===== src/rtl/game_pkg.sv =====
// game_pkg: shared widths, bust limit, outcome codes and dealer FSM states
package game_pkg;
    localparam int SCORE_W = 6;
    localparam int CARD_W = 4;
    localparam logic [SCORE_W-1:0] BUST_LIMIT = 6'd21;
    typedef enum logic [1:0] {
        OUT_NONE   = 2'b00,
        OUT_PLAYER = 2'b01,
        OUT_DEALER = 2'b10,
        OUT_PUSH   = 2'b11
    } outcome_t;
    typedef enum logic [2:0] {IDLE, REQ, WAIT, CHECK, DONE} state_t;
endpackage


===== src/rtl/dealer_sequencer_if.sv =====
// dealer_sequencer_if: card source handshake (card_req from dealer; card_valid and card from source)
interface dealer_sequencer_if;
    import game_pkg::*;
    logic              card_req;
    logic              card_valid;
    logic [CARD_W-1:0] card;
    modport master (output card_req, input card_valid, input card);
    modport slave  (input card_req, output card_valid, output card);
endinterface


===== src/rtl/score_judge.sv =====
// score_judge: combinational round result from player_score and dealer_score into outcome
module score_judge
    import game_pkg::*;
(
    input  logic [SCORE_W-1:0] player_score,
    input  logic [SCORE_W-1:0] dealer_score,
    output outcome_t           outcome
);
    always_comb
        outcome = (player_score > BUST_LIMIT)   ? OUT_DEALER :
                  (dealer_score > BUST_LIMIT)   ? OUT_PLAYER :
                  (dealer_score > player_score) ? OUT_DEALER :
                  (dealer_score == player_score) ? OUT_PUSH : OUT_PLAYER;
endmodule


===== src/rtl/dealer_sequencer.sv =====
// dealer_sequencer: dealer draw FSM; in clk rst_n start player_score, cif card handshake, out dealer_score cards_drawn busy done outcome
module dealer_sequencer
    import game_pkg::*;
#(
    parameter int STAND_AT  = 17,
    parameter int MAX_CARDS = 7
) (
    input  logic               clk,
    input  logic               rst_n,
    input  logic               start,
    input  logic [SCORE_W-1:0] player_score,
    dealer_sequencer_if.master cif,
    output logic [SCORE_W-1:0] dealer_score,
    output logic [2:0]         cards_drawn,
    output logic               busy,
    output logic               done,
    output logic [1:0]         outcome
);
    state_t             state_q, state_d;
    logic [SCORE_W-1:0] score_q, score_d;
    logic [2:0]         cnt_q, cnt_d;
    outcome_t           outcome_q, outcome_d, judged;
    logic               done_q, done_d;
    score_judge u_judge (
        .player_score (player_score),
        .dealer_score (score_q),
        .outcome      (judged)
    );
    always_ff @(posedge clk or negedge rst_n) begin
        if (!rst_n) begin
            state_q   <= IDLE;
            score_q   <= '0;
            cnt_q     <= '0;
            outcome_q <= OUT_NONE;
            done_q    <= 1'b0;
        end else begin
            state_q   <= state_d;
            score_q   <= score_d;
            cnt_q     <= cnt_d;
            outcome_q <= outcome_d;
            done_q    <= done_d;
        end
    end
    always_comb begin
        state_d   = state_q;
        score_d   = score_q;
        cnt_d     = cnt_q;
        outcome_d = outcome_q;
        done_d    = state_q == DONE;
        case (state_q)
            IDLE: if (start) begin
                score_d   = '0;
                cnt_d     = '0;
                outcome_d = OUT_NONE;
                state_d   = (player_score > BUST_LIMIT) ? DONE : REQ;
            end
            REQ: state_d = WAIT;
            WAIT: if (cif.card_valid && cif.card != '0) begin
                score_d = score_q + SCORE_W'(cif.card);
                cnt_d   = cnt_q + 3'd1;
                state_d = CHECK;
            end
            CHECK: state_d = (score_q < SCORE_W'(STAND_AT) && cnt_q < 3'(MAX_CARDS)) ? REQ : DONE;
            DONE: begin
                outcome_d = judged;
                state_d   = IDLE;
            end
            default: state_d = IDLE;
        endcase
    end
    always_comb begin
        cif.card_req = state_q == REQ || state_q == WAIT;
        busy         = state_q != IDLE;
        done         = done_q;
        dealer_score = score_q;
        cards_drawn  = cnt_q;
        outcome      = outcome_q;
    end
endmodule


===== src/flat_wrapper.sv =====
// flat-port wrapper written by rule: the top's interface ports become plain ports
module dealer_sequencer_flat import game_pkg::*;
#(
    parameter int STAND_AT  = 17,
    parameter int MAX_CARDS = 7
)
  (clk, rst_n, start, player_score, dealer_score, cards_drawn, busy, done, outcome, cif_card_req, cif_card_valid, cif_card);
  dealer_sequencer_if cif_i ();
  input  logic clk;
  input  logic rst_n;
  input  logic start;
  input  logic [SCORE_W-1:0] player_score;
  output logic [SCORE_W-1:0] dealer_score;
  output logic [2:0] cards_drawn;
  output logic busy;
  output logic done;
  output logic [1:0] outcome;
  output wire logic [$bits(cif_i.card_req)-1:0] cif_card_req;
  input wire logic [$bits(cif_i.card_valid)-1:0] cif_card_valid;
  input wire logic [$bits(cif_i.card)-1:0] cif_card;
  assign cif_card_req = cif_i.card_req;
  assign cif_i.card_valid = cif_card_valid;
  assign cif_i.card = cif_card;
  dealer_sequencer #(.STAND_AT(STAND_AT), .MAX_CARDS(MAX_CARDS)) u_core (.clk(clk), .rst_n(rst_n), .start(start), .player_score(player_score), .cif(cif_i), .dealer_score(dealer_score), .cards_drawn(cards_drawn), .busy(busy), .done(done), .outcome(outcome));
endmodule

===== config.mk =====
export PLATFORM = ihp-sg13g2
export DESIGN_NAME = dealer_sequencer_flat
export DESIGN_NICKNAME = d
export VERILOG_FILES = /design/src/rtl/game_pkg.sv /design/src/rtl/dealer_sequencer_if.sv /design/src/rtl/score_judge.sv /design/src/rtl/dealer_sequencer.sv /design/src/flat_wrapper.sv
export SDC_FILE = /design/constraint.sdc
export NUM_CORES = 1
export LEC_CHECK = 0
export ABC_AREA = 1
export BUFFER_PORTS_ARGS = -buffer_cell sg13g2_buf_2
export CORE_UTILIZATION = 40
export CTS_CLUSTER_DIAMETER = 60
export DETAILED_ROUTE_END_ITERATION = 10
export PLACE_DENSITY = 0.73
export SLEW_MARGIN = 20
export SYNTH_ARGS = -nofsm -noshare
export SYNTH_HDL_FRONTEND = slang
export SYNTH_SLANG_ARGS = --single-unit
export TNS_END_PERCENT = 100

===== constraint.sdc =====
create_clock -name clk -period 1.1 [get_ports clk]
set_clock_uncertainty 0.05 [all_clocks]
set_input_delay 0 -clock clk [delete_from_list [all_inputs] [get_ports clk]]
set_output_delay 0 -clock clk [all_outputs]
set_load 0.05 [all_outputs]

==> results of run 1 <==
## logic make-up (layout without fill, tap and decap cells)
family,after synthesis,count (layout),synth area share
compound gates,26,26,0.137
xor+xnor,4,4,0.0334
buf+inv,19,72,0.0647
flops,15,15,0.423
simple gates,69,69,0.342
## final timing paths
kind,depth (start not counted),start,endpoint,slack (ns)
max,9,u_core.dealer_score[0],u_core.dealer_score[5],0.04
min,4,cif_card[0],u_core.dealer_score[0],0.02
max reg2reg,9,u_core.dealer_score[0],u_core.dealer_score[5],0.04
min reg2reg,2,u_core.outcome[1],u_core.outcome[1],0.25
max in group asynchronous,3,rst_n,u_core.dealer_score[0],0.31
min in group asynchronous,2,rst_n,u_core.state_q[2],0.37
## where the power goes
part	total, mW	internal (mW)	switching (mW)
clock	0.251	0.113	0.138
combinational	1.54	0.574	0.965
sequential	1.22	1.08	0.143
## what timing repair did
action | CTS | global route
setup buffers | 0 | 14
endpoints found under the setup margin | 1 | 11
hold buffers | 0 | 1
endpoints found under the hold margin | 0 | 3
resized for setup | 1 | 9
pin swaps | 0 | 7
## worst reg2reg max path: cells and delay by family, from the launching register on
family / cells / stage delay [ns]
AND/OR/NAND/NOR: 8 / 0.57
flip-flops: 1 / 0.21
AO/OA/AOI/OAI: 1 / 0.14
## area by class of cell
type,count,share of cell area
clock buffer,7,0.0269
clock inverter,1,0.00244
inverter,18,0.0448
multi-input combinational,99,0.406
sequential,15,0.336
timing repair buffer,46,0.184
## cells in the mapped netlist, drive strengths merged
library cell / number
a21oi: 8
nand3b: 1
xor2: 2
o21ai: 17
nand3: 8
nand2: 31
xnor2: 2
nor2b: 8
dfrbpq: 15
nor2: 14
a22oi: 1
nand2b: 1
and3: 1
nand4: 2
inv: 18
nor3: 2
and2: 1
buf: 1
## metal layers
| layer | wire length [um] | GRT usage | vias up | part of all wire |
|---|---|---|---|---|
| Metal1 | - | - | 542 | - |
| Metal2 | 2120 | 0.150 | 456 | 0.56 |
| Metal3 | 1580 | 0.0764 | 17 | 0.41 |
| Metal4 | 115 | 0.00189 | 0 | 0.030 |
| Metal5 | 0 | 0 | - | 0 |
## flip-flops by register name, summed over array words and instances, names as in the netlist
register	cells
u_core.cards_drawn	3
u_core.state_q	3
u_core.dealer_score	6
u_core.done	1
u_core.outcome	2
## stage by stage
step	util	instance area [um^2]	setup slack (ns)
6_report	0.531	2230	0.0408
5_1_grt	0.531	2230	-0.0257
4_1_cts	0.494	2070	0.00730
3_5_place_dp	0.478	2000	-0.00973
3_3_place_gp	0.478	2000	0.0224
2_1_floorplan	-	1740	0.0304
==> summary.md, run 1 <==
| Metric | Value |
|---|---|
| CP peak stage delay | `0.21 ns` |
| Family with the most delay on the worst path | `simple AND/OR/NAND/NOR gates` |
| Worst-case clock buffer depth | `2` |
| Setup TNS | `0 ns` |
| Outcome | `completed` |
| CTS clk-pin slew, worst paths | `0.06 ns` |
| CP bufs+invs | `0` |
| Yosys top cell by area | `dfrbpq_1` |
| First-pass GRT wire length | `6.07 mm` |
| Initial DRC Count | `68` |
| Rows | `17` |
| Worst setup SP type | `flip-flop` |
| Max_slew headroom | `0.902` |
| Antenna violations before repair | `0` |
| Fin. Hold Viols | `0` |
| Syn Inst Count | `133` |
| DR vias | `1015` |
| Nets | `199` |
| Vias per cell | `5.46` |
| Critical path required time | `1.13 ns` |
| Non-filler cells, final | `186` |
| GR Overflow Total | `0` |
| CTS tree | `done` |
| CTS Sinks | `15` |
| Die X | `101 um` |
| Crit path kind | `flip-flop to flip-flop` |
| Syn nets | `147` |
| DRT Pass-1 Iters | `4` |
| I/O Buffers | `27` |
| Sequential share of the synthesized area | `0.423` |
| Die Area | `10200 um^2` |
| Max-cap check violation count | `0` |
| Endpoints failing setup | `0` |
| # fillers | `264` |
| RD Place Congestion | `0.490` |
| Commonest non-fill, non-tap cell in the layout | `buf_2` |
| #FFs+latches synth | `15` |
| Placed instance count | `163` |
| Max-fanout violation count | `0` |
| RSZ-0062 raised after global routing | `yes` |
| Least-Margin Pin Slew | `0.246 ns` |
| Clock tree root buffer cell | `buf_2` |
| I/O pin count | `28` |
| Post-DRT Antenna Nets | `0` |
| Residual DRC | `0` |
| Mapped Area | `1740 um^2` |
| # diodes | `0` |
| Crit-path slowest cell | `dfrbpq_2` |
| Crit path time final | `1.06 ns` |
| PwrDens | `1350 nW/um^2` |
| Vias in the first global route | `971` |
| Clk Latency, worst-skew pair | `0.19 ns` |
| Multi-input gate area in the final layout | `905 um^2` |
| Worst Path Arrival | `1.09 ns` |
| Die Y | `101 um` |
| Final WL | `3.81 mm` |
| Cell leakage power | `131 nW` |
| Synth top area share | `0.423` |
| Distinct cells, synth | `21` |
| Final HPWL from detailed placement | `2.98 mm` |
| Most frequent cells in the layout | `33 x buf_2, 24 x nand2_1, 18 x inv_1, 18 x buf_1, 17 x o21ai_1` |
| HP Class | `input pin to flip-flop` |
| WL/cell | `20.5 um` |
| Num CTS Buffers | `5` |
| Mean Syn Cell Area | `13.1 um^2` |
| Ratio of cells with drive above 1 in the final layout | `0.301` |
| # Taps | `0` |
| Global Route Usage Sum | `0.0544` |
| Largest net degree at the start of global routing | `9` |
| Layout area overhead | `28.2%` |
| CTS H-Tree Depth | `2` |
| Fin crit share | `0.963` |
| Power Total | `3.01 mW` |
| Synthesis warning total | `1` |
| Initial Utilization | `0.414` |
| Core ar. | `4190 um^2` |
| Peak VDD IR | `0.0108 V` |
| Max-slew violations | `0` |
| Crit path top cell by count | `nand2_2` |
| F_max | `0.944 GHz` |
| CP Max Fanout | `3` |
| Register area | `748 um^2` |
| CP cell instances | `nand2_2, o21ai_1, nand2_2, nand2_2, nand2_2, nand2_2, nand3_1, nand2_1, nor2b_2` |
| Hold slack | `0.0215 ns` |
| Largest cells by area after synthesis | `dfrbpq_1 42%, nand2_1 10%, o21ai_1 8.9%, inv_1 5.6%, nor2_1 5.0%` |
| CP Capture Type | `flip-flop` |
No activity file was read; power rests on OpenSTA's default activity.
==> run 2, diff against run 1 <==
Settings changed: PLACE_DENSITY 0.73 to 0.72, SYNTH_HIERARCHICAL from default to 1.
==> run 2 against run 1 <==
The run now ends with setup timing unresolved. Critical path type is now input pin to flip-flop. Count of clock-buffer cells in the layout unchanged. First-iteration DRC count decreased by 18%. Die area up 5.6%. Via count rose by 8.8%. Combinational power shrank 8%. Maximum frequency is 5.3% lower. Core utilization down 0.21 points. Flip-flop and latch count unchanged. Sequential share of layout area decreased by 1.4 points.
==> summary.md, run 2 <==
| Metric | Value |
|---|---|
| DR vias | `1104` |
| Sequential share of the synthesized area | `0.389` |
| Synth top area share | `0.389` |
| Crit path kind | `input pin to flip-flop` |
| Fin crit share | `1.02` |
| Least-Margin Pin Slew | `0.209 ns` |
| Die X | `104 um` |
| GRT busiest layer | `Metal2` |
| Post-synth top flop | `dfrbpq_1` |
| Fin. Hold Viols | `0` |
| Register area | `744 um^2` |
| Nets | `211` |
| # diodes | `0` |
| Post-DRT Antenna Nets | `0` |
| CP Max Fanout | `3` |
| Syn nets | `167` |
| # fillers | `268` |
| Commonest cells in the netlist | `35 x nand2_1, 20 x inv_1, 16 x nor2_1` |
| Max-cap check violation count | `0` |
| CTS clk-pin slew, worst paths | `0.06 ns` |
| Largest register FFs | `6` |
| I/O pin count | `28` |
| Crit-path slowest cell | `dlygate4sd3_1` |
| Die Y | `104 um` |
| Outcome | `finished with violations` |
| CTS tree | `done` |
| Mapped Area | `1890 um^2` |
| Net switching power of the design | `1.22 mW` |
| Seq pwr share | `0.427` |
| GR Overflow Total | `0` |
| Multi-input gate area in the final layout | `1020 um^2` |
| DRT Pass-1 Iters | `4` |
| RD Place Congestion | `0.477` |
| Ratio of cells with drive above 1 in the final layout | `0.313` |
| Largest cells by area after synthesis | `dfrbpq_1 39%, nand2_1 13%, nor2_1 6.2%, inv_1 5.8%, a21oi_1 4.8%` |
| Mean Syn Cell Area | `12.3 um^2` |
| Failing checks | `setup timing` |
| Crit path top cell by count | `o21ai_1` |
| Clock tree root buffer cell | `buf_2` |
| Initial DRC Count | `56` |
| Count leader, synth | `nand2_1` |
| Synthesis warning total | `5` |
| Sw Share | `0.423` |
| Clk Latency, worst-skew pair | `0.19 ns` |
| # Taps | `0` |
| CP Capture Type | `flip-flop` |
| Worst Path Arrival | `1.13 ns` |
| Non-filler cells, final | `198` |
| Max_slew headroom | `0.916` |
| Peak VDD IR | `0.0101 V` |
| CP bufs+invs | `4` |
| Internal power | `1.66 mW` |
| Vias in the first global route | `1029` |
| FF-to-FF setup slack | `0.02 ns` |
| Global Route Usage Sum | `0.0516` |
| Syn Inst Count | `153` |
| CP cell instances | `dlygate4sd3_1, buf_2, nand2_2, o21ai_1, nand2_1, buf_1, buf_1, and2_1, o21ai_1, o21ai_1` |
| Fin worst setup slack | `-0.0186 ns` |
| Combinational share of power | `0.488` |
| First-pass GRT wire length | `6.07 mm` |
| Max-slew violations | `0` |
| Worst-case clock buffer depth | `2` |
| Endpoints failing setup | `1` |
| Worst setup SP type | `input pin` |
| I/O Buffers | `27` |
| Clock Power Share | `0.085` |
| PwrDens | `1250 nW/um^2` |
| Metal4 Usage GRT | `0` |
| Critical path required time | `1.11 ns` |
| Most frequent cells in the layout | `32 x buf_2, 32 x nand2_1, 21 x inv_1` |
| Crit path time final | `1.12 ns` |
| CTS H-Tree Depth | `2` |
| Yosys top cell by area | `dfrbpq_1` |
| WL/cell | `19.1 um` |
| Max-fanout violation count | `0` |
| Vias per cell | `5.58` |
| Core ar. | `4380 um^2` |
| Pre-CTS WS | `0.0336 ns` |
| Antenna violations before repair | `0` |
| Largest net degree at the start of global routing | `9` |
| Metal2 GRT Util | `0.140` |
| HP Class | `input pin to flip-flop` |
| Metal3 GRT Util | `0.0751` |
| Rows | `17` |
| Family with the most delay on the worst path | `buffers and inverters` |
| F_max | `0.894 GHz` |
| Cell leakage power | `139 nW` |
| Placed instance count | `184` |
| Final WL | `3.79 mm` |
| Die Area | `10800 um^2` |
| Distinct cells, synth | `21` |
| #FFs+latches synth | `15` |
| Initial Utilization | `0.431` |
| CTS Sinks | `15` |
| Residual DRC | `0` |
| CP peak stage delay | `0.35 ns` |
| Num CTS Buffers | `5` |
| Final HPWL from detailed placement | `2.98 mm` |
| Layout area overhead | `22.8%` |
## run 2: final cells by class
cell class              instances  share of cell area
clock buffers                   7              0.0258
clock inverters                 1             0.00235
inverters                      25              0.0642
multi-input cells             113               0.439
flip-flops and latches         15               0.321
repair buffers                 37               0.148
## run 2: per-layer routing
layer	vias up	wire length, um	share of wire
Metal3	29	1530	0.40
Metal5	-	0	0
Metal1	582	-	-
Metal4	0	103	0.027
Metal2	493	2150	0.57
## run 2: tightest hold or removal path, stage by stage
cell and delay (ns):
buf_2 0.07, a21oi_1 0.05, a21oi_1 0.08, nor2_1 0.03
## run 2: path summary, 6_finish.rpt
check,cells after the start,endpoint,from
worst min register to register,2,u_core/outcome[1],u_core/outcome[1]
worst max-delay path,10,u_core/dealer_score[2],cif_card[0]
max in group asynchronous,3,u_core/dealer_score[5],rst_n
worst max register to register,8,u_core/dealer_score[2],u_core/dealer_score[1]
worst min-delay path,4,u_core/state_q[0],player_score[5]
min in group asynchronous,2,u_core/state_q[0],rst_n
## run 2: power groups by stage
stage,logic [mW],clock network (mW),registers (mW)
after global placement,1.34,0,1.24
after floorplan,0.718,0,1.49
final,1.41,0.246,1.23
after CTS,1.36,0.254,1.23
after global routing,1.55,0.285,1.26
after detailed placement,1.34,0,1.24
## run 2: kinds of logic after synthesis
group | count (synthesis) | share of synthesized area
AO/OA/AOI/OAI | 22 | 0.111
buffers and inverters | 25 | 0.0788
AND/OR/NAND/NOR | 89 | 0.406
flip-flops | 15 | 0.389
XOR/XNOR | 2 | 0.0154
## run 2: stage by stage
step / setup TNS (ns) / hold slack (ns) / area (um^2) / power, mW / utilization
2_1_floorplan: 0 / 0.0470 / 1890 / 2.21 / -
3_3_place_gp: 0 / 0.155 / 2170 / 2.57 / 0.495
3_5_place_dp: 0 / 0.143 / 2170 / 2.59 / 0.495
4_1_cts: 0 / 0.00964 / 2250 / 2.84 / 0.513
5_1_grt: -0.143 / 0.0140 / 2320 / 3.10 / 0.529
6_report: -0.0186 / 0.0202 / 2320 / 2.88 / 0.529
## run 2: what timing repair did
action                     CTS  global route
hold buffers                 1             1
hold endpoints to repair     1             3
resized for setup            0             6
setup buffers                0             5
setup endpoints to repair    0             8
==> run 3, diff against run 2 <==
Settings changed: CORE_AREA from default to 18 18 81 84, CORE_UTILIZATION 40 to default, CTS_CLUSTER_DIAMETER 60 to 100, DIE_AREA from default to 0 0 99 102, PLACE_DENSITY 0.72 to 0.73.
==> run 3 against run 2 <==
The flow now finishes without violations. Highest routed layer unchanged. Power is 0.85% higher. Core utilization grew 4.7 points. Cell count decreased by 0.51%.
==> summary.md, run 3 (synthesis results as in run 2) <==
| Metric | Value |
|---|---|
| Max-slew violations | `0` |
| CP peak stage delay | `0.22 ns` |
| CTS Sinks | `15` |
| CP bufs+invs | `0` |
| Residual DRC | `0` |
| RSZ-0062 raised after global routing | `yes` |
| Endpoints failing setup | `0` |
| WL/cell | `20.1 um` |
| CTS tree | `done` |
| Crit path kind | `flip-flop to flip-flop` |
| DRT Pass-1 Iters | `4` |
| Crit path top cell by count | `nand2_2` |
| Core ar. | `4010 um^2` |
| Crit path time final | `1.06 ns` |
| Ratio of cells with drive above 1 in the final layout | `0.315` |
| Final HPWL from detailed placement | `3.20 mm` |
| Die Y | `102 um` |
| Initial DRC Count | `109` |
| I/O pin count | `28` |
| Clock tree root buffer cell | `buf_2` |
| CP Capture Type | `flip-flop` |
| CP cell instances | `nand2_2, o21ai_1, nand2_1, nand2_2, nand2_1, nand2_2, a21oi_1, nor2_1` |
| Fin. Hold Viols | `0` |
| Cell leakage power | `119 nW` |
| Largest net degree at the start of global routing | `9` |
| First-pass GRT wire length | `6.21 mm` |
| Largest register FFs | `6` |
| Rows | `17` |
| Post-DRT Antenna Nets | `0` |
| Clk Latency, worst-skew pair | `0.19 ns` |
| Family with the most delay on the worst path | `simple AND/OR/NAND/NOR gates` |
| Layout area overhead | `22.4%` |
| Global Route Usage Sum | `0.0560` |
| F_max | `0.942 GHz` |
| DR vias | `1133` |
| Vias per cell | `5.75` |
| Outcome | `completed` |
| Setup TNS | `0 ns` |
| Worst-case clock buffer depth | `2` |
| Worst Path Arrival | `1.08 ns` |
| Max-fanout violation count | `0` |
| Initial Utilization | `0.471` |
| Critical path required time | `1.12 ns` |
| GR Overflow Total | `0` |
| Antenna violations before repair | `0` |
| Fin crit share | `0.965` |
| Crit-path slowest cell | `dfrbpq_2` |
| # Taps | `0` |
| Worst setup SP type | `flip-flop` |
| CP Max Fanout | `5` |
| Die Area | `10100 um^2` |
| Num CTS Buffers | `5` |
| Max-cap check violation count | `0` |
| CTS clk-pin slew, worst paths | `0.06 ns` |
| Power Total | `2.91 mW` |
| # diodes | `0` |
| Most frequent cells in the layout | `33 x nand2_1, 32 x buf_2, 21 x inv_1` |
| CTS H-Tree Depth | `2` |
| Max_slew headroom | `0.930` |
| Vias in the first global route | `999` |
| Peak VDD IR | `0.0141 V` |
| Nets | `210` |
| PwrDens | `1260 nW/um^2` |
| I/O Buffers | `27` |
| Commonest non-fill, non-tap cell in the layout | `nand2_1` |
| Die X | `99 um` |
| Final WL | `3.97 mm` |
| Least-Margin Pin Slew | `0.177 ns` |
| HP Class | `input pin to flip-flop` |
| RD Place Congestion | `0.473` |
==> run 3: changes by cell type in the layout (fill, tap and decap cells not counted), sizes merged <==
cell and delta:
buf -1
==> run 3: layer usage <==
layer / vias to the layer above / track usage / routed length (um) / part of all wire
Metal2: 491 / 0.158 / 2180 / 0.55
Metal3: 62 / 0.0747 / 1530 / 0.38
Metal4: 0 / 0 / 259 / 0.065
Metal5: - / 0 / 0 / 0
Metal1: 580 / - / - / -
==> run 3: path summary, 6_finish.rpt <==
kind | startpoint | depth (start not counted) | slack, ns | to
worst max register to register | u_core/dealer_score[0] | 8 | 0.04 | u_core/dealer_score[5]
max in group asynchronous | rst_n | 3 | 0.42 | u_core/outcome[1]
worst max-delay path | u_core/dealer_score[0] | 8 | 0.04 | u_core/dealer_score[5]
worst min register to register | u_core/outcome[1] | 2 | 0.25 | u_core/outcome[1]
min in group asynchronous | rst_n | 2 | 0.34 | u_core/dealer_score[3]
worst min-delay path | cif_card[0] | 4 | 0.04 | u_core/dealer_score[0]
==> run 3: through the flow <==
| stage | std cells | instance area, um^2 | hold WS (ns) | setup WS (ns) | util |
|---|---|---|---|---|---|
| finish | 197 | 2310 | 0.0381 | 0.0383 | 0.576 |
| global route | 197 | 2310 | 0.0456 | -0.0519 | 0.576 |
| CTS | 195 | 2270 | 0.0351 | 0.0000598 | 0.567 |
| detailed placement | 185 | 2170 | 0.147 | 0.00843 | 0.542 |
| global placement | 185 | 2170 | 0.142 | 0.0576 | 0.542 |
| floorplan | 153 | 1890 | 0.0470 | 0.0764 | - |
==> run 3: what timing repair did <==
item,in CTS,in global routing
hold buffers,2,0
hold endpoints to repair,5,0
gates resized for setup,0,6
setup endpoints to repair,0,9
setup buffers,0,2
==> run 3: report_power, final <==
group          internal (mW)  switching [mW]
Clock                  0.113           0.132
Combinational          0.476           0.949
Sequential              1.07           0.166
Total                   1.66            1.25
==> run 3: tightest hold or removal path, cell delays in order <==
cell	delay (ns)
buf_2	0.07
nand2_2	0.07
nand2_1	0.04
a22oi_1	0.06
==> run 3: final cells by class <==
| cell class | instances | area [um^2] |
|---|---|---|
| multi-input cells | 113 | 1010 |
| clock buffers | 7 | 59.9 |
| inverters | 25 | 149 |
| flip-flops and latches | 15 | 746 |
| clock inverters | 1 | 5.44 |
| fillers | 231 | 1700 |
| repair buffers | 36 | 336 |
